This run uses the IHP SG13G2 PDK with a modified .lib file. The gates' delay, capacitance and power values were changed, so the results differ from those of the original IHP SG13G2. The other PDK files (.lef, .gds, wire RC) are unchanged.

===== config.mk =====
export PLATFORM = ihp-sg13g2
export DESIGN_NAME = entrada_cantidad
export DESIGN_NICKNAME = d
export VERILOG_FILES = /design/src/rtl/entrada_cantidad.sv
export SDC_FILE = /design/constraint.sdc
export NUM_CORES = 1
export LEC_CHECK = 0
export BUFFER_PORTS_ARGS = -buffer_cell sg13g2_buf_2
export CAP_MARGIN = 20
export CORE_MARGIN = 24
export CORE_UTILIZATION = 61
export CTS_BUF_LIST = sg13g2_buf_4 sg13g2_buf_8
export DETAILED_ROUTE_END_ITERATION = 10
export LIB_FILES = /design/modified/sg13g2_stdcell_typ_1p20V_25C.lib
export PLACE_DENSITY = 0.83
export SLEW_MARGIN = 25
export SYNTH_ARGS = -nofsm -noshare
export SYNTH_HDL_FRONTEND = slang
export SYNTH_SLANG_ARGS = --single-unit

===== constraint.sdc =====
create_clock -name CLK -period 2.4 [get_ports CLK]
set_input_delay 0.72 -clock CLK [delete_from_list [all_inputs] [get_ports CLK]]
set_output_delay 0.72 -clock CLK [all_outputs]
set_load 0.01 [all_outputs]

===== src/rtl/entrada_cantidad.sv =====
// Keypad quantity entry: turns debounced digit/enter/clear key codes into a
// committed decimal quantity offered to the dispenser with a valid/ack handshake.
module entrada_cantidad #(
  parameter int MAX_DIGITS = 3,
  parameter int MAX_VAL    = 999,
  parameter int CNT_W      = 10,
  parameter int HOLDOFF    = 16
) (
  input  logic             CLK,
  input  logic             RST_N,
  input  logic [3:0]       key_code,
  input  logic             key_avail,
  input  logic             out_ack,
  output logic [CNT_W-1:0] cantidad,
  output logic [1:0]       n_digits,
  output logic [CNT_W-1:0] cantidad_final,
  output logic             out_valid,
  output logic             err
);

  localparam int ACC_W = CNT_W + 4;
  localparam int HO_W  = $clog2(HOLDOFF + 1);
  localparam logic [1:0]      MAX_ND  = 2'(MAX_DIGITS);
  localparam logic [HO_W-1:0] HO_LOAD = HO_W'(HOLDOFF);
  localparam logic [ACC_W-1:0] MAX_ACC = ACC_W'(MAX_VAL);

  typedef enum logic [1:0] {IDLE = 2'd0, ENTRY = 2'd1, OFFER = 2'd2} state_t;
  typedef enum logic [1:0] {K_DIGIT = 2'd0, K_ENTER = 2'd1, K_CLEAR = 2'd2, K_NONE = 2'd3} key_kind_t;

  function automatic key_kind_t classify(input logic [3:0] code);
    key_kind_t kind;
    case (code)
      4'hA:                      kind = K_ENTER;
      4'hB:                      kind = K_CLEAR;
      4'hC, 4'hD, 4'hE, 4'hF:    kind = K_NONE;
      default:                   kind = K_DIGIT;
    endcase
    return kind;
  endfunction

  state_t           state_r;
  logic             sync1_r;
  logic             sync2_r;
  logic             edge_r;
  logic [HO_W-1:0]  ho_cnt_r;
  logic [ACC_W-1:0] acc_r;

  logic             key_evt_s;
  logic             key_open_s;
  key_kind_t        kind_s;
  logic [ACC_W-1:0] digit_s;
  logic [ACC_W-1:0] mac_s;
  logic             in_range_s;
  logic             room_s;

  // Event detection, key decode and the wide multiply-add used for the next value
  always_comb begin
    key_evt_s  = sync2_r & ~edge_r;
    key_open_s = key_evt_s && (ho_cnt_r == '0);
    kind_s     = classify(key_code);
    digit_s    = {{(ACC_W-4){1'b0}}, key_code};
    mac_s      = (acc_r * ACC_W'(4'd10)) + digit_s;
    in_range_s = (acc_r != '0) && (acc_r <= MAX_ACC);
    room_s     = (n_digits < MAX_ND);
  end

  assign cantidad = acc_r[CNT_W-1:0];

  // Synchroniser, holdoff counter and the entry FSM with all registered outputs
  always_ff @(posedge CLK or negedge RST_N) begin
    if (!RST_N) begin
      state_r        <= IDLE;
      sync1_r        <= 1'b0;
      sync2_r        <= 1'b0;
      edge_r         <= 1'b0;
      ho_cnt_r       <= '0;
      acc_r          <= '0;
      n_digits       <= 2'd0;
      cantidad_final <= '0;
      out_valid      <= 1'b0;
      err            <= 1'b0;
    end else begin
      sync1_r <= key_avail;
      sync2_r <= sync1_r;
      edge_r  <= sync2_r;
      err     <= 1'b0;

      // A load below takes precedence over this decrement
      if (ho_cnt_r != '0) begin
        ho_cnt_r <= ho_cnt_r - HO_W'(1);
      end else begin
        ho_cnt_r <= ho_cnt_r;
      end

      case (state_r)
        IDLE: begin
          if (key_open_s) begin
            case (kind_s)
              K_DIGIT: begin
                acc_r    <= digit_s;
                n_digits <= 2'd1;
                state_r  <= ENTRY;
                ho_cnt_r <= HO_LOAD;
              end
              K_ENTER: begin
                err      <= 1'b1;
                ho_cnt_r <= HO_LOAD;
              end
              K_CLEAR: begin
                ho_cnt_r <= HO_LOAD;
              end
              default: begin
                state_r <= IDLE;
              end
            endcase
          end else begin
            state_r <= IDLE;
          end
        end

        ENTRY: begin
          if (key_open_s) begin
            case (kind_s)
              K_DIGIT: begin
                if (room_s) begin
                  acc_r    <= mac_s;
                  n_digits <= n_digits + 2'd1;
                  ho_cnt_r <= HO_LOAD;
                end else begin
                  state_r <= ENTRY;
                end
              end
              K_ENTER: begin
                ho_cnt_r <= HO_LOAD;
                if (in_range_s) begin
                  cantidad_final <= acc_r[CNT_W-1:0];
                  out_valid      <= 1'b1;
                  state_r        <= OFFER;
                end else begin
                  err      <= 1'b1;
                  acc_r    <= '0;
                  n_digits <= 2'd0;
                  state_r  <= IDLE;
                end
              end
              K_CLEAR: begin
                acc_r    <= '0;
                n_digits <= 2'd0;
                state_r  <= IDLE;
                ho_cnt_r <= HO_LOAD;
              end
              default: begin
                state_r <= ENTRY;
              end
            endcase
          end else begin
            state_r <= ENTRY;
          end
        end

        OFFER: begin
          // Key events are dropped here and never load the holdoff
          if (out_ack) begin
            out_valid <= 1'b0;
            acc_r     <= '0;
            n_digits  <= 2'd0;
            state_r   <= IDLE;
          end else begin
            state_r <= OFFER;
          end
        end

        default: begin
          state_r   <= IDLE;
          out_valid <= 1'b0;
          acc_r     <= '0;
          n_digits  <= 2'd0;
        end
      endcase
    end
  end

endmodule


===== ihp-sg13g2_excerpts/config.mk =====
# Some lines of ihp-sg13g2/config.mk
# The design's config.mk overrides what is set with ?=.
export DONT_USE_CELLS += \
sg13g2_lgcp_1 \
sg13g2_sighold \
sg13g2_slgcp_1 \
sg13g2_dfrbp_2
export IO_PLACER_V ?= Metal2
export IO_PLACER_H ?= Metal3
export MIN_ROUTING_LAYER    ?= Metal2
export MAX_ROUTING_LAYER    ?= Metal5

===== ihp-sg13g2_excerpts/tech.lef =====
# Some lines of ihp-sg13g2/lef/sg13g2_tech.lef
LAYER Metal1
  TYPE ROUTING ;
  DIRECTION HORIZONTAL ;
  PITCH 0.42 ;
  WIDTH 0.16 ;
END Metal1
LAYER Metal2
  TYPE ROUTING ;
  DIRECTION VERTICAL ;
  PITCH 0.48 ;
  WIDTH 0.20 ;
END Metal2
LAYER Metal3
  TYPE ROUTING ;
  DIRECTION HORIZONTAL ;
  PITCH 0.42 ;
  WIDTH 0.20 ;
END Metal3
LAYER Metal4
  TYPE ROUTING ;
  DIRECTION VERTICAL ;
  PITCH 0.48 ;
  WIDTH 0.20 ;
END Metal4
LAYER Metal5
  TYPE ROUTING ;
  DIRECTION HORIZONTAL ;
  PITCH 0.42 ;
  WIDTH 0.20 ;
END Metal5
# Some lines of ihp-sg13g2/lef/sg13g2_stdcell.lef
SITE CoreSite
  CLASS CORE ;
  SIZE 0.48 BY 3.78 ;
END CoreSite

===== ihp-sg13g2_excerpts/setRC.tcl =====
# Some lines of ihp-sg13g2/setRC.tcl
# kohm/um and pF/um, for estimates until the routed wires are extracted.
set_layer_rc -layer Metal2 -resistance 2.53519E-03 -capacitance 1.69121E-04
set_layer_rc -layer Metal3 -resistance 1.54329E-03 -capacitance 1.82832E-04
set_layer_rc -layer Metal4 -resistance 6.31424E-04 -capacitance 1.66454E-04
set_layer_rc -layer Metal5 -resistance 6.84051E-04 -capacitance 8.57431E-05
set_wire_rc -signal -resistance 2.07259E-03 -capacitance 1.73072E-04
set_wire_rc -clock -resistance 2.48603E-03 -capacitance 1.44812E-04

===== ihp-sg13g2_excerpts/modified/cells.lib =====
/* modified .lib (not the original values) */
/* An excerpt, not the whole library; the values are the modified ones that the flow read. Cells:
   for some kinds of gate, the type with the most total area after synthesis (run 1). It also covers
   part of the worst setup path after layout (run 1). Delay tables are given for some arcs of that
   path, cut to the rows and columns near its slews and loads. Where several tables fit an arc's
   edges, the slowest sets its delay; tables that set no delay on this path are left out. The other
   tables are samples, cut to their first index points. Everything else is left out. */
/* /design/modified/sg13g2_stdcell_typ_1p20V_25C.lib (modified) */
library (sg13g2_stdcell_typ_1p20V_25C) {
  delay_model : table_lookup;
  capacitive_load_unit (1,pf);
  leakage_power_unit : "1pW";
  time_unit : "1ns";
  voltage_unit : "1V";
  nom_voltage : 1.2;
  power_lut_template (POWER_7x7ds1) {
    variable_1 : input_transition_time;
    variable_2 : total_output_net_capacitance;
  }
  lu_table_template (TIMING_DELAY_7x7ds1) {
    variable_1 : input_net_transition;
    variable_2 : total_output_net_capacitance;
  }
  power_lut_template (passive_POWER_7x1ds1) {
    variable_1 : input_transition_time;
  }
  cell (sg13g2_a21o_1) {
    area : 12.7008;
    cell_leakage_power : 259.605;
    pin (X) {
      direction : "output";
      function : "((A1*A2)+B1)";
      max_capacitance : 0.3;
      timing () {
        related_pin : "A1";
        timing_sense : positive_unate;
        timing_type : combinational;
        cell_rise (TIMING_DELAY_7x7ds1) {
          index_1 ("0.0186, 0.0966, 0.174");
          index_2 ("0.001, 0.0234, 0.039");
          values ( \
            "0.0944994, 0.177208, 0.228703", \
            "0.136472, 0.219327, 0.270798", \
            "0.166218, 0.250387, 0.301897" \
          );
        }
      }
    }
    pin (A1) {
      direction : "input";
      capacitance : 0.00222842;
    }
    pin (A2) {
      direction : "input";
      capacitance : 0.00230202;
    }
    pin (B1) {
      direction : "input";
      capacitance : 0.00215794;
    }
  }
  cell (sg13g2_and2_1) {
    area : 9.072;
    cell_leakage_power : 194.03;
    pin (X) {
      direction : "output";
      function : "(A*B)";
      max_capacitance : 0.3;
    }
    pin (A) {
      direction : "input";
      capacitance : 0.00175437;
    }
    pin (B) {
      direction : "input";
      capacitance : 0.00174992;
    }
  }
  cell (sg13g2_and4_1) {
    area : 14.5152;
    pin (X) {
      direction : "output";
      function : "(A*B*C*D)";
      max_capacitance : 0.3;
      timing () {
        related_pin : "A";
        timing_sense : positive_unate;
        timing_type : combinational;
        cell_rise (TIMING_DELAY_7x7ds1) {
          index_1 ("0.0186, 0.0966");
          index_2 ("0.001, 0.0234, 0.039");
          values ( \
            "0.152469, 0.263511, 0.324572", \
            "0.192772, 0.304733, 0.365686" \
          );
        }
      }
    }
    pin (A) {
      direction : "input";
      capacitance : 0.00163514;
    }
    pin (B) {
      direction : "input";
      capacitance : 0.0017221;
    }
    pin (C) {
      direction : "input";
      capacitance : 0.00171892;
    }
    pin (D) {
      direction : "input";
      capacitance : 0.00172441;
    }
  }
  cell (sg13g2_buf_1) {
    area : 7.2576;
    cell_leakage_power : 112.523;
    pin (X) {
      direction : "output";
      function : "A";
      max_capacitance : 0.3;
      timing () {
        related_pin : "A";
        timing_sense : positive_unate;
        timing_type : combinational;
        cell_rise (TIMING_DELAY_7x7ds1) {
          index_1 ("0.0186, 0.0966");
          index_2 ("0.001, 0.0234");
          values ( \
            "0.0586471, 0.136072", \
            "0.0979097, 0.176089" \
          );
        }
      }
    }
    pin (A) {
      direction : "input";
      capacitance : 0.00228602;
    }
  }
  cell (sg13g2_dfrbpq_1) {
    area : 48.9888;
    cell_leakage_power : 857.667;
    pin (Q) {
      direction : "output";
      function : "IQ";
      max_capacitance : 0.3;
      timing () {
        related_pin : "CLK";
        timing_sense : non_unate;
        timing_type : rising_edge;
        cell_rise (TIMING_DELAY_7x7ds1) {
          index_1 ("0.0186, 0.0966, 0.174");
          index_2 ("0.0234, 0.039, 0.0648");
          values ( \
            "0.307963, 0.368172, 0.468071", \
            "0.360986, 0.421356, 0.520758", \
            "0.396498, 0.456853, 0.556239" \
          );
        }
      }
    }
    pin (CLK) {
      direction : "input";
      capacitance : 0.00229883;
      internal_power () {
        rise_power (passive_POWER_7x1ds1) {
          index_1 ("0.0186, 0.0966");
          values ( \
            "0.00806416, 0.00778216" \
          );
        }
      }
    }
    pin (D) {
      direction : "input";
      capacitance : 0.00117828;
    }
    pin (RESET_B) {
      direction : "input";
      capacitance : 0.00422193;
    }
    ff (IQ,IQN) {
      clear : "RESET_B'";
      clocked_on : "CLK";
      next_state : "D";
    }
  }
  cell (sg13g2_inv_1) {
    area : 5.4432;
    cell_leakage_power : 72.4537;
    pin (Y) {
      direction : "output";
      function : "!(A)";
      max_capacitance : 0.3;
      timing () {
        related_pin : "A";
        timing_sense : negative_unate;
        timing_type : combinational;
        cell_rise (TIMING_DELAY_7x7ds1) {
          index_1 ("0.0186, 0.0966");
          index_2 ("0.001, 0.0234, 0.039");
          values ( \
            "0.0185082, 0.0764072, 0.115323", \
            "0.0358501, 0.114641, 0.155108" \
          );
        }
      }
    }
    pin (A) {
      direction : "input";
      capacitance : 0.00260938;
    }
  }
  cell (sg13g2_mux2_1) {
    area : 18.144;
    cell_leakage_power : 310.387;
    pin (X) {
      direction : "output";
      function : "(!S*A0)+(S*A1)";
      max_capacitance : 0.3;
      timing () {
        related_pin : "S";
        timing_sense : positive_unate;
        timing_type : combinational;
        when : "(!A0 * A1)";
        cell_fall (TIMING_DELAY_7x7ds1) {
          index_1 ("0.174, 0.3294, 0.6408");
          index_2 ("0.001, 0.0234, 0.039");
          values ( \
            "0.216929, 0.30798, 0.357472", \
            "0.262468, 0.358083, 0.407861", \
            "0.327096, 0.431526, 0.482786" \
          );
        }
      }
    }
    pin (A0) {
      direction : "input";
      capacitance : 0.00264152;
    }
    pin (A1) {
      direction : "input";
      capacitance : 0.00274038;
    }
    pin (S) {
      direction : "input";
      capacitance : 0.00479779;
    }
  }
  cell (sg13g2_nand2_1) {
    area : 7.2576;
    cell_leakage_power : 121.868;
    pin (Y) {
      direction : "output";
      function : "!(A*B)";
      max_capacitance : 0.3;
    }
    pin (A) {
      direction : "input";
      capacitance : 0.00199129;
    }
    pin (B) {
      direction : "input";
      capacitance : 0.0020549;
    }
  }
  cell (sg13g2_nand3_1) {
    area : 9.072;
    pin (Y) {
      direction : "output";
      function : "!(A*B*C)";
      max_capacitance : 0.3;
      timing () {
        related_pin : "B";
        timing_sense : negative_unate;
        timing_type : combinational;
        cell_rise (TIMING_DELAY_7x7ds1) {
          index_1 ("0.0186, 0.0966");
          index_2 ("0.001, 0.0234");
          values ( \
            "0.0265835, 0.0837858", \
            "0.0513423, 0.122781" \
          );
        }
      }
    }
    pin (A) {
      direction : "input";
      capacitance : 0.00198704;
    }
    pin (B) {
      direction : "input";
      capacitance : 0.00207655;
    }
    pin (C) {
      direction : "input";
      capacitance : 0.00205563;
    }
  }
  cell (sg13g2_nor2_1) {
    area : 7.2576;
    cell_leakage_power : 101.167;
    pin (Y) {
      direction : "output";
      function : "!(A+B)";
      max_capacitance : 0.3;
      timing () {
        related_pin : "B";
        timing_sense : negative_unate;
        timing_type : combinational;
        cell_fall (TIMING_DELAY_7x7ds1) {
          index_1 ("0.174, 0.3294, 0.6408");
          index_2 ("0.001, 0.0234");
          values ( \
            "0.0790882, 0.223528", \
            "0.0998603, 0.298061", \
            "0.126619, 0.407138" \
          );
        }
      }
    }
    pin (A) {
      direction : "input";
      capacitance : 0.0022197;
    }
    pin (B) {
      direction : "input";
      capacitance : 0.00213091;
    }
  }
  cell (sg13g2_o21ai_1) {
    area : 9.072;
    cell_leakage_power : 134.238;
    pin (Y) {
      direction : "output";
      function : "!((A1+A2)*B1)";
      max_capacitance : 0.3;
      timing () {
        related_pin : "A1";
        timing_sense : negative_unate;
        timing_type : combinational;
        cell_rise (TIMING_DELAY_7x7ds1) {
          index_1 ("0.0186, 0.0966, 0.174");
          index_2 ("0.001, 0.0234, 0.039");
          values ( \
            "0.0608258, 0.203501, 0.301195", \
            "0.086767, 0.232989, 0.330942", \
            "0.103634, 0.258226, 0.356537" \
          );
        }
      }
      internal_power () {
        related_pin : "B1";
        rise_power (POWER_7x7ds1) {
          index_1 ("0.0186, 0.0966");
          index_2 ("0.001, 0.0234, 0.039");
          values ( \
            "0.00157079, 0.00204713, 0.00204006", \
            "0.00142854, 0.00182821, 0.00186435" \
          );
        }
      }
    }
    pin (A1) {
      direction : "input";
      capacitance : 0.0030344;
    }
    pin (A2) {
      direction : "input";
      capacitance : 0.00300654;
    }
    pin (B1) {
      direction : "input";
      capacitance : 0.00288867;
    }
  }
  cell (sg13g2_or2_1) {
    area : 9.072;
    cell_leakage_power : 125.236;
    pin (X) {
      direction : "output";
      function : "(A+B)";
      max_capacitance : 0.3;
    }
    pin (A) {
      direction : "input";
      capacitance : 0.00160469;
    }
    pin (B) {
      direction : "input";
      capacitance : 0.00149313;
    }
  }
  cell (sg13g2_or4_1) {
    area : 14.5152;
    pin (X) {
      direction : "output";
      function : "(A+B+C+D)";
      max_capacitance : 0.3;
      timing () {
        related_pin : "C";
        timing_sense : positive_unate;
        timing_type : combinational;
        cell_fall (TIMING_DELAY_7x7ds1) {
          index_1 ("0.0186, 0.0966");
          index_2 ("0.001, 0.0234");
          values ( \
            "0.164576, 0.250348", \
            "0.189946, 0.276352" \
          );
        }
      }
    }
    pin (A) {
      direction : "input";
      capacitance : 0.0016821;
    }
    pin (B) {
      direction : "input";
      capacitance : 0.00162315;
    }
    pin (C) {
      direction : "input";
      capacitance : 0.00160185;
    }
    pin (D) {
      direction : "input";
      capacitance : 0.00154849;
    }
  }
  cell (sg13g2_xnor2_1) {
    area : 14.5152;
    cell_leakage_power : 227.877;
    pin (Y) {
      direction : "output";
      function : "!(A^B)";
      max_capacitance : 0.3;
      internal_power () {
        related_pin : "B";
        rise_power (POWER_7x7ds1) {
          index_1 ("0.0186, 0.0966, 0.174");
          index_2 ("0.001, 0.0234");
          values ( \
            "0.00771602, 0.00768395", \
            "0.00738895, 0.00754187", \
            "0.00739436, 0.00755539" \
          );
        }
      }
    }
    pin (A) {
      direction : "input";
      capacitance : 0.00477852;
    }
    pin (B) {
      direction : "input";
      capacitance : 0.00432506;
    }
  }
  cell (sg13g2_xor2_1) {
    area : 14.5152;
    pin (X) {
      direction : "output";
      function : "(A^B)";
      max_capacitance : 0.3;
      timing () {
        related_pin : "B";
        timing_sense : non_unate;
        timing_type : combinational;
        cell_rise (TIMING_DELAY_7x7ds1) {
          index_1 ("0.0186, 0.0966, 0.174");
          index_2 ("0.001, 0.0234");
          values ( \
            "0.0483688, 0.175792", \
            "0.0736399, 0.206686", \
            "0.0880953, 0.232744" \
          );
        }
      }
    }
    pin (A) {
      direction : "input";
      capacitance : 0.00488348;
    }
    pin (B) {
      direction : "input";
      capacitance : 0.00436527;
    }
  }
}

# results with the modified .lib
# Word-level counts from Yosys, hierarchy flattened

Index checks and enable logic that the tools add are counted.

Output and inout bits: 24
Flip-flop bits (word level): 38
Word-level logic and storage cells: 97

Equal/unequal tests: 21
Reduce and logical (&&, ||, !) cells: 14
Multipliers: 1
Bitwise logic cells: 3
Mux-type cells: 43
$add $sub $neg: 3
$lt $le $gt $ge: 2

Operators with widths:

| kind                                                  | count |
|---|---|
| 2-to-1 mux 14 bit                                     | 6 |
| case mux 14 bit (3 select lines)                      | 2 |
| case mux 2 bit (3 select lines)                       | 5 |
| 2-to-1 mux 5 bit                                      | 5 |
| equality test 4 bit, second input constant            | 6 |
| 2-to-1 mux 2 bit                                      | 11 |
| case mux 5 bit (2 select lines)                       | 2 |
| adder 14 x 4 -> 14 bit                                | 1 |
| <= comparator 14 x 10 -> 1 bit, second input constant | 1 |
| multiplier 14 x 3 -> 13 bit, second input constant    | 1 |
| nonzero test 14 bit                                   | 1 |
| inequality test 2 bit, second input constant          | 6 |
| 2-to-1 mux 1 bit                                      | 9 |
| inequality test 3 bit, second input constant          | 3 |
| inequality test 4 bit, second input constant          | 2 |
| AND reduction 7 bit                                   | 1 |
| zero test 5 bit                                       | 1 |
| AND reduction 5 bit                                   | 1 |
| nonzero test 5 bit                                    | 1 |
| subtractor 5 x 1 -> 5 bit, second input constant      | 1 |
| equality test 2 x 1 -> 1 bit, second input constant   | 2 |
| equality test 2 bit, second input constant            | 2 |
| zero test 2 bit                                       | 2 |
| case mux 2 bit (2 select lines)                       | 1 |
| 12 further kinds                                      | 14 |

# Logic depth before layout (Yosys ltp)

Gate-level depths: netlist (run 1).

Depth in word-level cells: 8
Gate-level depth with buffers: 12
Gate-level depth less buffers: 9

# Worst setup path after synthesis (run 1)

Ideal clock, no wire load.

Path kind: input port to flip-flop
From: in key_code[3]
To: reg acc_r[13]
Data required time: 2.237 ns
Data arrival time: 1.954 ns
Slack: 0.283 ns
Cell stages on the path: 9
Path through: mux2_1 nand3_1 nand3_1 and4_1 and3_2 nand4_1 mux2_1 or4_1 nand3_1

Word-level cells in the longest chain between the ends: 7
Elaborated cells between the ends (all ways): 21
Those cells by class: add/sub: 1; eq/ne: 12; mux: 5; reduce/logical: 3

Ends and longest elaborated chain:

| what                                                                           | line | text |
|---|---|---|
| start: declaration                                                             | 11   | `input logic [3:0] key_code,` |
| parallel branches: the longest is 7 deep, another holds adder 14 x 4 -> 14 bit | n/a  |  |
| end signal: assignment                                                         | 100  | `acc_r <= digit_s;` |
| end signal: assignment                                                         | 126  | `acc_r <= mac_s;` |
| end: declaration                                                               | 46   | `logic [ACC_W-1:0] acc_r;` |

Parallel ways; which one is timed is not known. The select of a mux whose other input is x is not followed.
A chain may end at the register's enable or synchronous reset.

# Final worst setup path (run 1)

From: reg acc_r[5]
To: reg acc_r[13]

Word-level cells in the longest chain between the ends: 6
Elaborated cells between the ends (all ways): 11
Those cells by class: add/sub: 1; mul: 1; order compare: 1; eq/ne: 1; mux: 4; reduce/logical: 3

Ends and longest elaborated chain:

| what                             | line | text |
|---|---|---|
| multiplier 14 x 3 -> 13 bit      | 62   | `mac_s = (acc_r * ACC_W'(4'd10)) + digit_s;` |
| adder 14 x 4 -> 14 bit           | 62   |  |
| 2-to-1 mux 14 bit                | 125  | `if (room_s) begin` |
| case mux 14 bit (3 select lines) | 123  | `case (kind_s)` |
| 2-to-1 mux 14 bit                | 122  | `if (key_open_s) begin` |
| case mux 14 bit (3 select lines) | 95   | `case (state_r)` |

Parallel ways exist; a longest one is shown, timed or not. The select of a mux whose other input is x is not followed.

# Use of the excerpt's cells after synthesis (run 1)

Cells by type:

| cell             | count | total area (um2) |
|---|---|---|
| dfrbpq_1         | 38    | 1861.6 |
| o21ai_1          | 39    | 353.8 |
| xnor2_1          | 20    | 290.3 |
| mux2_1           | 15    | 272.2 |
| nand2_1          | 35    | 254.0 |
| a21o_1           | 14    | 177.8 |
| buf_1            | 24    | 174.2 |
| nor2_1           | 24    | 174.2 |
| nand3_1          | 15    | 136.1 |
| or2_1            | 11    | 99.8 |
| xor2_1           | 6     | 87.1 |
| inv_1            | 11    | 59.9 |
| and2_1           | 6     | 54.4 |
| or4_1            | 3     | 43.5 |
| and4_1           | 2     | 29.0 |
| other types (14) | 100   | 1044.6 |
| all cells        | 363   | 5112.5 |

# Cell delays on the worst setup path of the routed design (run 1)

With extracted wires. A load is pins plus wire; the timer also models wire resistance, so a delay can differ from the table's value at that load.

Path kind: flip-flop to flip-flop
Launch clock arrival: 0.2604 ns

Arcs:

| cell     | timing arc | edges        | wire delay to the input (ns) | input slew (ns) | fanout | load capacitance (pF) | arc delay (ns) |
|---|---|---|---|---|---|---|---|
| dfrbpq_1 | CLK to Q   | rise to rise | 0.0000                       | 0.0468          | 6      | 0.0370                | 0.3792 |
| nor2b_1  | B_N to Y   | rise to rise | 0.0010                       | 0.2156          | 3      | 0.0140                | 0.3066 |
| nor2_1   | B to Y     | rise to fall | 0.0001                       | 0.1927          | 1      | 0.0063                | 0.1175 |
| xor2_1   | B to X     | fall to rise | 0.0001                       | 0.0813          | 2      | 0.0084                | 0.1122 |
| and4_1   | A to X     | rise to rise | 0.0001                       | 0.0946          | 3      | 0.0107                | 0.2404 |
| and3_2   | A to X     | rise to rise | 0.0000                       | 0.0920          | 4      | 0.0194                | 0.2416 |
| nand4_1  | A to Y     | rise to fall | 0.0003                       | 0.0864          | 3      | 0.0155                | 0.1796 |
| mux2_1   | S to X     | fall to fall | 0.0002                       | 0.1852          | 2      | 0.0065                | 0.2428 |
| or4_1    | C to X     | fall to fall | 0.0000                       | 0.0612          | 1      | 0.0024                | 0.1837 |
| nand3_1  | B to Y     | fall to rise | 0.0000                       | 0.0394          | 1      | 0.0028                | 0.0381 |

Data arrival time: 2.3037 ns
Data required time: 2.5019 ns
Slack: 0.1982 ns

# results with the modified .lib
==> results.md, run 1 <==
- Post-Syn Instances: 363
- Max stage delay cell, worst path: dfrbpq_1
- TritonCTS clock tree: built
- CP Class: flop to flop
- Largest net degree at the start of global routing: 9
- Unrepaired setup endpoints after global routing: false
- Finished Cell Area: 5640 um^2
- Vias: 2778
- Vias per cell: 6.61
- Primary FF master, synth: dfrbpq_1
- Largest cells by area after synthesis: dfrbpq_1, o21ai_1, xnor2_1
- Overflow after GRT: 0
- Post-synthesis simple-gate area fraction: 0.275
- Placed insts: 409
- Slew Viols, Final: 0
- Clk Latency, worst-skew pair: 0.26 ns
- Power Dens Cells: 402 nW/um^2
- Antenna Cells: 0
- Chip height: 140 um
- Routed Antenna Nets: 0
- CP cell instances: nor2b_1 -> nor2_1 -> xor2_1 -> and4_1 -> and3_2 -> nand4_1 -> mux2_1 -> or4_1 -> nand3_1
- Ports: 32
- Max cap viols: 0
- Relative slew slack: 0.874
- Clk root buf: buf_4
- Most common cell after layout, fill and taps aside: buf_1
- DRC: 0
- Layout Cells excl Fill: 420
- Worst clock skew: 0.00891 ns
- Syn_nets: 371
- Area Growth Syn to Fin: 10.3%
- First-pass GRT wire length: 15.6 mm
- Area share of the largest cell type after synthesis: 0.364
- Final setup violation count: 0
- Flop2flop setup slack: 0.20 ns
- Die area: 19500 um^2
- Post-route clock period utilization: 0.917
- Outcome: complete, no violations
- Post-synthesis sequential area ratio: 0.364
- Dominant cell type by area after synthesis: dfrbpq_1
- Syn avg cell area: 14.1 um^2
- CTS Buf Count: 9
- Starting Density: 0.645
- Setup_tns: 0 ns
- Bufs and invs on worst path: 0
- Vias in the first global route: 2649
- Mux contribution to synthesized area: 0.0532
- Worst R2R Start: acc_r[5]
- P_leak: 0.242 uW
- Detailed Route Iter0 Violations: 269
- Compound-Gate Fraction of Synth Area: 0.167
- Clk sink count: 38
- Routed WL: 9.64 mm
- Synth unique cells: 29
- CP startpoint kind: flop
- Tapcells: 0
- Max-fanout violation count: 0
- Nets: 428
- Initial antenna violation count: 0
- CP arrival: 2.30 ns
- Post-layout minimum cycle time: 2.20 ns
- Hold Fails Final Rpt: 0
- Area of the core: 7930 um^2
- CP required: 2.50 ns
- Post-CTS Setup Bufs: 0
- Clock Path Buffers: 2
- Worst VDD drop: 3080 uV
- Largest family of logic cells by synthesized area: simple AND/OR/NAND/NOR gates
- All-Layer GR Usage: 0.0679
- Hpwl dp: 7.68 mm
- Port Buffers: 31
- CP max stage delay: 0.38 ns
- Share of layout cells above drive strength 1: 0.131
- XOR/XNOR Fraction of Synth Area: 0.0738
- Warnings, synthesis: 1
- Worst-Margin Slew: 0.317 ns
- Site row count: 23
- Hold Path Class: flop to flop
- Max Fanout on Critical Path: 6
- Register clock-pin slew on the reported worst setup and hold paths: 0.05 ns
- Most frequent cells in the layout: buf_1, o21ai_1, buf_2, nand2_1, dfrbpq_1
- Crit path max-delay family: simple AND/OR/NAND/NOR gates
- Critical path launch point: acc_r[5]
- #FFs+latches synth: 38
- # H-tree levels: 3
- Post-Syn Area: 5110 um^2
- Fmax: 0.454 GHz
- Placed cell areas: 5470 um^2
- Pre-antenna DRT Iters: 4
- Die X: 140 um
- Worst Hold Launch: sync1_r
- GPL Wtd Cong: 0.519
- Wire per inst: 23.0 um
- CP Capture Type: flop
report_power, final:
part | total (uW) | internal (uW) | switching, uW
combinational | 1130 | 468 | 666
sequential | 904 | 791 | 113
clock | 230 | 105 | 125
total | 2270 | 1360 | 904
cell families after synthesis:
family / count (synthesis)
AND/OR/NAND/NOR: 157
XOR/XNOR: 26
AO/OA/AOI/OAI: 83
flip-flops: 38
buffers and inverters: 44
multiplexers: 15
registers in the layout (all words and copies together), names as in the netlist:
register and count:
acc_r 14, cantidad_final 10, ho_cnt_r 5, n_digits 2, state_r 2, edge_r 1
err 1, out_valid 1, sync1_r 1, sync2_r 1
cells in the mapped netlist (7+ instances only):
cell type / instances
nand2b_1: 12
nor2b_1: 11
nor3_1: 16
inv_1: 11
xnor2_1: 20
buf_2: 7
a21o_1: 14
a22oi_1: 12
nand3_1: 15
mux2_1: 15
buf_1: 24
nand2_1: 35
o21ai_1: 39
nor4_1: 8
nor2_1: 24
or2_1: 11
a21oi_1: 13
dfrbpq_1: 38
path summary, 6_finish.rpt:
| check | end | cells past startpoint |
|---|---|---|
| min in group asynchronous | acc_r[1] | 1 |
| min reg2reg | sync2_r | 0 |
| min | sync2_r | 0 |
| max | acc_r[13] | 9 |
| max in group asynchronous | cantidad_final[8] | 3 |
| max reg2reg | acc_r[13] | 9 |
per-layer routing:
metal / up-vias / wire length [um] / GRT usage
Metal1: 1403 / - / -
Metal2: 1264 / 5000 / 0.185
Metal3: 111 / 4130 / 0.0967
Metal4: 0 / 516 / 0.000237
Metal5: - / 0 / 0
area by class of cell:
class                   instances  area, um^2
clock buffers                   9         131
clock inverters                 2        10.9
fillers                       368        2290
inverters                      11        59.9
multi-input cells             281        2920
flip-flops and latches         38        1870
repair buffers                 79         646
through the flow:
stage	utilization	power, uW	setup WS [ns]	hold WS, ns
detailed placement	0.689	2010	0.0162	0.262
floorplan	-	1710	0.283	0.257
finish	0.711	2270	0.198	0.277
global route	0.711	2460	0.00114	0.282
CTS	0.707	2240	0.0606	0.279
global placement	0.689	1970	0.0816	0.262
timing repair:
item                       4_1_cts  5_1_grt
resized for setup                0       12
setup endpoints to repair        0       10
hold buffers                     0        0
No activity file was read; power rests on OpenSTA's default activity.
==> run 2, diff against run 1 <==
- CORE_UTILIZATION: 61 -> 48
- PLACE_DENSITY: 0.83 -> 0.68
- clock period: 2.4 -> 2.65 ns (I/O delays scaled with it)
# results with the modified .lib
==> run 2 against run 1 <==
- sequential power decreased by 9.3%
- combinational power is 9.7% lower
- setup slack improved by 0.097 ns
- largest cell class unchanged
- highest routed layer unchanged
==> results.md, run 2 (same netlist as run 1, synthesis figures left out) <==
- Overflow after GRT: 0 (unchanged)
- Place WS: 0.180 ns (+0.164 ns)
- Hold Path Class: flop to flop
- TritonCTS clock tree: built
- Wire per inst: 23.6 um (+2.8%)
- Routed Antenna Nets: 0 (unchanged)
- # fillers: 614 (+67%)
- Most common cell after layout, fill and taps aside: buf_1
- Largest net degree at the start of global routing: 9 (unchanged)
- Unrepaired setup endpoints after global routing: false
- Hpwl dp: 7.92 mm (+3.0%)
- Antenna Cells: 0 (unchanged)
- Max Fanout on Critical Path: 7 (+1)
- CTS Hold Bufs: 0 (unchanged)
- Clk sink count: 38 (unchanged)
- Relative slew slack: 0.836 (-0.0379)
- CP Class: flop to flop
- Vias: 2650 (-4.6%)
- Final setup violation count: 0 (unchanged)
- Worst-Margin Slew: 0.412 ns (+0.0950 ns)
- Port Buffers: 31 (unchanged)
- Power Dens Cells: 364 nW/um^2 (-9.5%)
- Finished Cell Area: 5620 um^2 (-0.39%)
- Placed cell areas: 5480 um^2 (+0.17%)
- Max cap viols: 0 (unchanged)
- Crit path max-delay family: simple AND/OR/NAND/NOR gates
- Chip height: 151 um (+8.4%)
- Clk root buf: buf_4
- P_leak: 0.414 uW (+71%)
- Worst R2R Start: acc_r[3]
- Die X: 151 um (+8.4%)
- Max reg flops: 14 (unchanged)
- Bufs and invs on worst path: 1 (+1)
- Starting Density: 0.504 (-0.141)
- Outcome: complete, no violations
- Worst clock skew: 0.00581 ns (-0.00310 ns)
- Post-CTS Setup Bufs: 0 (unchanged)
- Register clock-pin slew on the reported worst setup and hold paths: 0.05 ns (about the same)
- Die area: 22900 um^2 (+17%)
- Pre-antenna DRT Iters: 4 (unchanged)
- Fmax: 0.425 GHz (-6.5%)
- Ports: 32 (unchanged)
- CP startpoint kind: flop
- Nets: 428 (unchanged)
- Hold Fails Final Rpt: 0 (unchanged)
- Slew Viols, Final: 0 (unchanged)
- Tapcells: 0 (unchanged)
- Largest regs: acc_r x14, cantidad_final x10, ho_cnt_r x5
- Clk Latency, worst-skew pair: 0.26 ns (about the same)
- Max stage delay cell, worst path: dfrbpq_1
- CP required: 2.75 ns (+0.25 ns)
- Area of the core: 10100 um^2 (+28%)
- CTS Buf Count: 9 (unchanged)
- # H-tree levels: 3 (unchanged)
- Detailed Route Iter0 Violations: 156 (-42%)
- Worst path most repeated cell: nand3_1
- Setup_tns: 0 ns (unchanged)
- Routed WL: 9.91 mm (+2.8%)
- Vias in the first global route: 2736 (+3.3%)
- Vias per cell: 6.31 (-4.6%)
- Clock Path Buffers: 2 (unchanged)
- All-Layer GR Usage: 0.0593 (-0.00861)
- Initial antenna violation count: 0 (unchanged)
- Worst hold slack: 0.278 ns (+0.00163 ns)
- Critical path launch point: acc_r[3]
- Most frequent cells in the layout: buf_1, o21ai_1, dfrbpq_1, nand2_1, buf_2
- Post-layout minimum cycle time: 2.35 ns (+0.153 ns)
- Area Growth Syn to Fin: 9.87%
- Site row count: 26 (+13%)
- Max-fanout violation count: 0 (unchanged)
- CP Capture Type: flop
- Worst VDD drop: 5600 uV (+82%)
- Worst Hold Launch: sync1_r
- Top reg by flops: acc_r
- Final worst slack: 0.295 ns (+0.0973 ns)
- Post-route clock period utilization: 0.889 (-0.0289)
- CP max stage delay: 0.36 ns (-0.02 ns)
- DRC: 0 (unchanged)
- Post-CTS Resized: 0 (unchanged)
- GPL Wtd Cong: 0.482 (-7.1%)
- First-pass GRT wire length: 16.4 mm (+5.0%)
- Share of layout cells above drive strength 1: 0.102 (-0.0286)
- CP cell instances: buf_2 -> a21o_1 -> nand3_1 -> a221oi_1 -> and4_1 -> and3_2 -> nand4_1 -> mux2_1 -> or4_1 -> nand3_1
- CP arrival: 2.46 ns (+0.16 ns)
## run 2: cell count changes in the layout (fill, tap and decap cells not counted), moves of 4 or more
cell      delta
buf_1        +4
buf_2        -4
dfrbpq_2     -5
dfrbpq_1     +5
## run 2: through the flow
stage                     std cells  utilization  power (uW)
after CTS                       420        0.554        2050
after global routing            420        0.554        2230
after floorplan                 363            -        1550
final                           420        0.554        2040
after detailed placement        409        0.540        1840
after global placement          409        0.540        1820
## run 2: final cells by class
class / count / area (um^2) / share of cell area
repair buffers: 79 / 648 / 0.115
multi-input cells: 281 / 2910 / 0.517
inverters: 11 / 59.9 / 0.0107
clock inverters: 2 / 10.9 / 0.00194
flip-flops and latches: 38 / 1860 / 0.331
clock buffers: 9 / 131 / 0.0233
## run 2: power by group
group | internal (uW) | total [uW] | switching [uW]
Combinational | 420 | 1020 | 595
Sequential | 712 | 820 | 108
Clock | 95.2 | 209 | 114
Total | 1230 | 2040 | 817
## run 2: path summary, 6_finish.rpt
| kind | to | slack [ns] | cells past startpoint |
|---|---|---|---|
| worst min register to register | sync2_r | 0.28 | 0 |
| worst max-delay path | acc_r[13] | 0.30 | 10 |
| max in group asynchronous | state_r[1] | 1.23 | 3 |
| min in group asynchronous | acc_r[3] | 0.86 | 1 |
| worst max register to register | acc_r[13] | 0.30 | 10 |
| worst min-delay path | sync2_r | 0.28 | 0 |
## run 2: per-layer routing
metal / GRT usage / routed length [um] / up-vias
Metal3: 0.101 / 4710 / 46
Metal4: 0 / 166 / 0
Metal2: 0.140 / 5040 / 1200
Metal5: 0 / 0 / -
Metal1: - / - / 1404
==> run 3, diff against run 2 <==
- ABC_AREA: not set -> 1
# results with the modified .lib
==> run 3 against run 2 <==
- combinational power decreased by 13%
- global-route usage is 0.23 points lower
- first-iteration DRC count rose by 19%
- cell area shrank 13%
- area after synthesis is 11% lower
- die area is 7.7% lower
==> results.md, run 3 <==
- GPL Wtd Cong: 0.485 (+0.66%)
- Relative slew slack: 0.859 (+0.0227)
- Routed WL: 8.36 mm (-16%)
- DRC: 0 (unchanged)
- Mux contribution to synthesized area: 0 (-0.0532)
- Share of layout cells above drive strength 1: 0.177 (+0.0742)
- Flop2flop setup slack: 0.72 ns (+0.42 ns)
- Worst Hold Launch: sync1_r
- Detailed Route Iter0 Violations: 185 (+19%)
- Min-Delay Path Depth: 0 (unchanged)
- Top reg by flops: acc_r
- Fmax: 0.518 GHz (+22%)
- Post-layout minimum cycle time: 1.93 ns (-0.423 ns)
- Vias: 2254 (-15%)
- Outcome: complete, no violations
- Register clock-pin slew on the reported worst setup and hold paths: 0.05 ns (about the same)
- Post-Syn Area: 4540 um^2 (-11%)
- Pre-antenna DRT Iters: 4 (unchanged)
- Worst-Margin Slew: 0.355 ns (-0.0570 ns)
- Max reg flops: 14 (unchanged)
- Metal2 Usage GRT: 0.142 (+0.00155)
- TritonCTS clock tree: built
- First-pass GRT wire length: 13.9 mm (-15%)
- Vias in the first global route: 2344 (-14%)
- Most frequent cells in the layout: nand2_1, inv_1, o21ai_1, dfrbpq_1, nand3_1
- WHS Endpoint: sync2_r
- Metal3 Use GR: 0.0911 (-0.00977)
- Worst VDD drop: 6060 uV (+8.2%)
- Overflow after GRT: 0 (unchanged)
- Clock Path Buffers: 2 (unchanged)
- Power Dens Cells: 396 nW/um^2 (+8.7%)
- Primary FF master, synth: dfrbpq_1
- Clk Latency, worst-skew pair: 0.27 ns (about the same)
- Dominant cell type by area after synthesis: dfrbpq_1
- Hpwl dp: 6.68 mm (-16%)
- Area of the core: 9160 um^2 (-9.7%)
- Worst path most repeated cell: nand2_2
- Final Total Pwr: 1940 uW (-5.2%)
- Nets: 410 (-4.2%)
- Chip height: 145 um (-3.9%)
- Tapcells: 0 (unchanged)
- Clk sink count: 38 (unchanged)
- Setup_tns: 0 ns (unchanged)
- Port Buffers: 31 (unchanged)
- Warnings, synthesis: 1 (unchanged)
- R2R Path End: acc_r[11]
- Largest cells by area after synthesis: dfrbpq_1, nand2_1, o21ai_1
- CP Capture Type: flop
- Hold Fails Final Rpt: 0 (unchanged)
- Max-fanout violation count: 0 (unchanged)
- GR Layer Usage Metal4: 0.000644 (+0.000644)
- Die X: 145 um (-3.9%)
- Ports: 32 (unchanged)
- Worst r2r path cells: 16 (+6)
- P_leak: 0.384 uW (-7.4%)
- Site row count: 25 (-3.8%)
- Syn avg cell area: 12.4 um^2 (-12%)
- Busiest layer in global routing: Metal2
- Post-Syn Instances: 365 (+0.55%)
- Starting Density: 0.496 (-0.00847)
- Most instantiated library cell after synthesis: nand2_1
- Synth unique cells: 25 (-14%)
- Vias per cell: 5.61 (-11%)
- Most frequent cells after synthesis: nand2_1, inv_1, o21ai_1
- Post-CTS Resized: 0 (unchanged)
- CP startpoint kind: flop
- XOR/XNOR Fraction of Synth Area: 0.0320 (-0.0419)
- Final setup violation count: 0 (unchanged)
- # H-tree levels: 3 (unchanged)
- Post-synthesis simple-gate area fraction: 0.332 (+0.0577)
- CP cell instances: nor2_2 -> nand2_2 -> inv_1 -> nand2_2 -> inv_2 -> nand2_2 -> inv_1 -> nand3_1 -> a22oi_1 -> nand3_1 -> inv_4 -> nand2_2 -> inv_4 -> buf_1 -> nand3_1 -> o21ai_1
- Worst hold slack: 0.284 ns (+0.00611 ns)
- Area share of the largest cell type after synthesis: 0.410 (+0.0458)
- CP Class: flop to flop
- #FFs+latches synth: 38 (unchanged)
- # fillers: 584 (-4.9%)
- Max stage delay cell, worst path: dfrbpq_1
- Largest regs: acc_r x14, cantidad_final x10, ho_cnt_r x5
- Die area: 21100 um^2 (-7.7%)
- CP required: 2.75 ns (about the same)
- CP arrival: 2.03 ns (-0.43 ns)
- All-Layer GR Usage: 0.0570 (-0.00234)
- Worst clock skew: 0.00788 ns (+0.00207 ns)
- Max cap viols: 0 (unchanged)
- Final worst slack: 0.719 ns (+0.423 ns)
- Antenna Cells: 0 (unchanged)
- Area Growth Syn to Fin: 7.83%
- Most common cell after layout, fill and taps aside: nand2_1
- Clk root buf: buf_4
- Routed Antenna Nets: 0 (unchanged)
- Post-route clock period utilization: 0.729 (-0.160)
- Largest net degree at the start of global routing: 9 (unchanged)
- Place WS: 0.456 ns (+0.276 ns)
- Slew Viols, Final: 0 (unchanged)
- Syn_nets: 373 (+0.54%)
- Post-CTS Setup Bufs: 0 (unchanged)
- Wire per inst: 20.8 um (-12%)
- Max Fanout on Critical Path: 8 (+1)
- CTS Buf Count: 9 (unchanged)
- Largest family of logic cells by synthesized area: simple AND/OR/NAND/NOR gates
- Unrepaired setup endpoints after global routing: false
- Worst R2R Start: ho_cnt_r[0]
- Compound-Gate Fraction of Synth Area: 0.104 (-0.0629)
- CTS Hold Bufs: 0 (unchanged)
- Initial antenna violation count: 0 (unchanged)
- Post-synthesis sequential area ratio: 0.410 (+0.0458)
- Hold Path Class: flop to flop
- CP max stage delay: 0.29 ns (-0.07 ns)
[run 3: metrics by stage]
step                std cells  utilization  instance area (um^2)
finish                    402        0.534                  4900
detailed placement        391        0.519                  4760
CTS                       402        0.534                  4900
global placement          391        0.519                  4760
floorplan                 365            -                  4540
global route              402        0.534                  4900
[run 3: final cells by class]
type | instances | area (um^2) | area share
Multi-Input combinational cell | 240 | 2130 | 0.434
Sequential cell | 38 | 1860 | 0.380
Inverter | 72 | 414 | 0.0845
Timing Repair Buffer | 41 | 354 | 0.0722
Clock buffer | 9 | 131 | 0.0267
Clock inverter | 2 | 10.9 | 0.00222
[run 3: where the power goes]
group          internal, uW  switching (uW)
registers               720             111
clock network          95.2             121
logic                   339             551
total                  1160             783
[run 3: per-layer routing]
layer,routed length [um],up-vias
Metal1,-,1235
Metal2,4370,980
Metal3,3790,39
Metal4,198,0
Metal5,0,-
[run 3: cells by family (layout without fill, tap and decap cells)]
family,count (synthesis),count (layout)
AND/OR/NAND/NOR,180,180
flip-flops,38,38
buffers and inverters,87,124
XOR/XNOR,10,10
AO/OA/AOI/OAI,50,50
[run 3: worst max path at each step]
stage / start / end / slack (ns) / depth (start not counted)
after floorplan: key_code[1] / acc_r[13] / 0.80 / 15
after global placement: key_code[2] / n_digits[0] / 0.47 / 12
after detailed placement: key_code[2] / acc_r[11] / 0.46 / 13
after CTS: ho_cnt_r[0] / acc_r[11] / 0.71 / 16
after global routing: ho_cnt_r[0] / n_digits[0] / 0.48 / 15
final: ho_cnt_r[0] / acc_r[11] / 0.72 / 16
[run 3: critical path, delay by kind of cell, from the launching register on]
| family | cells | cell delay (ns) |
|---|---|---|
| and+or+nand+nor | 8 | 0.92 |
| DFF | 1 | 0.29 |
| buffers and inverters | 6 | 0.37 |
| AOI/OAI and AO/OA | 2 | 0.17 |
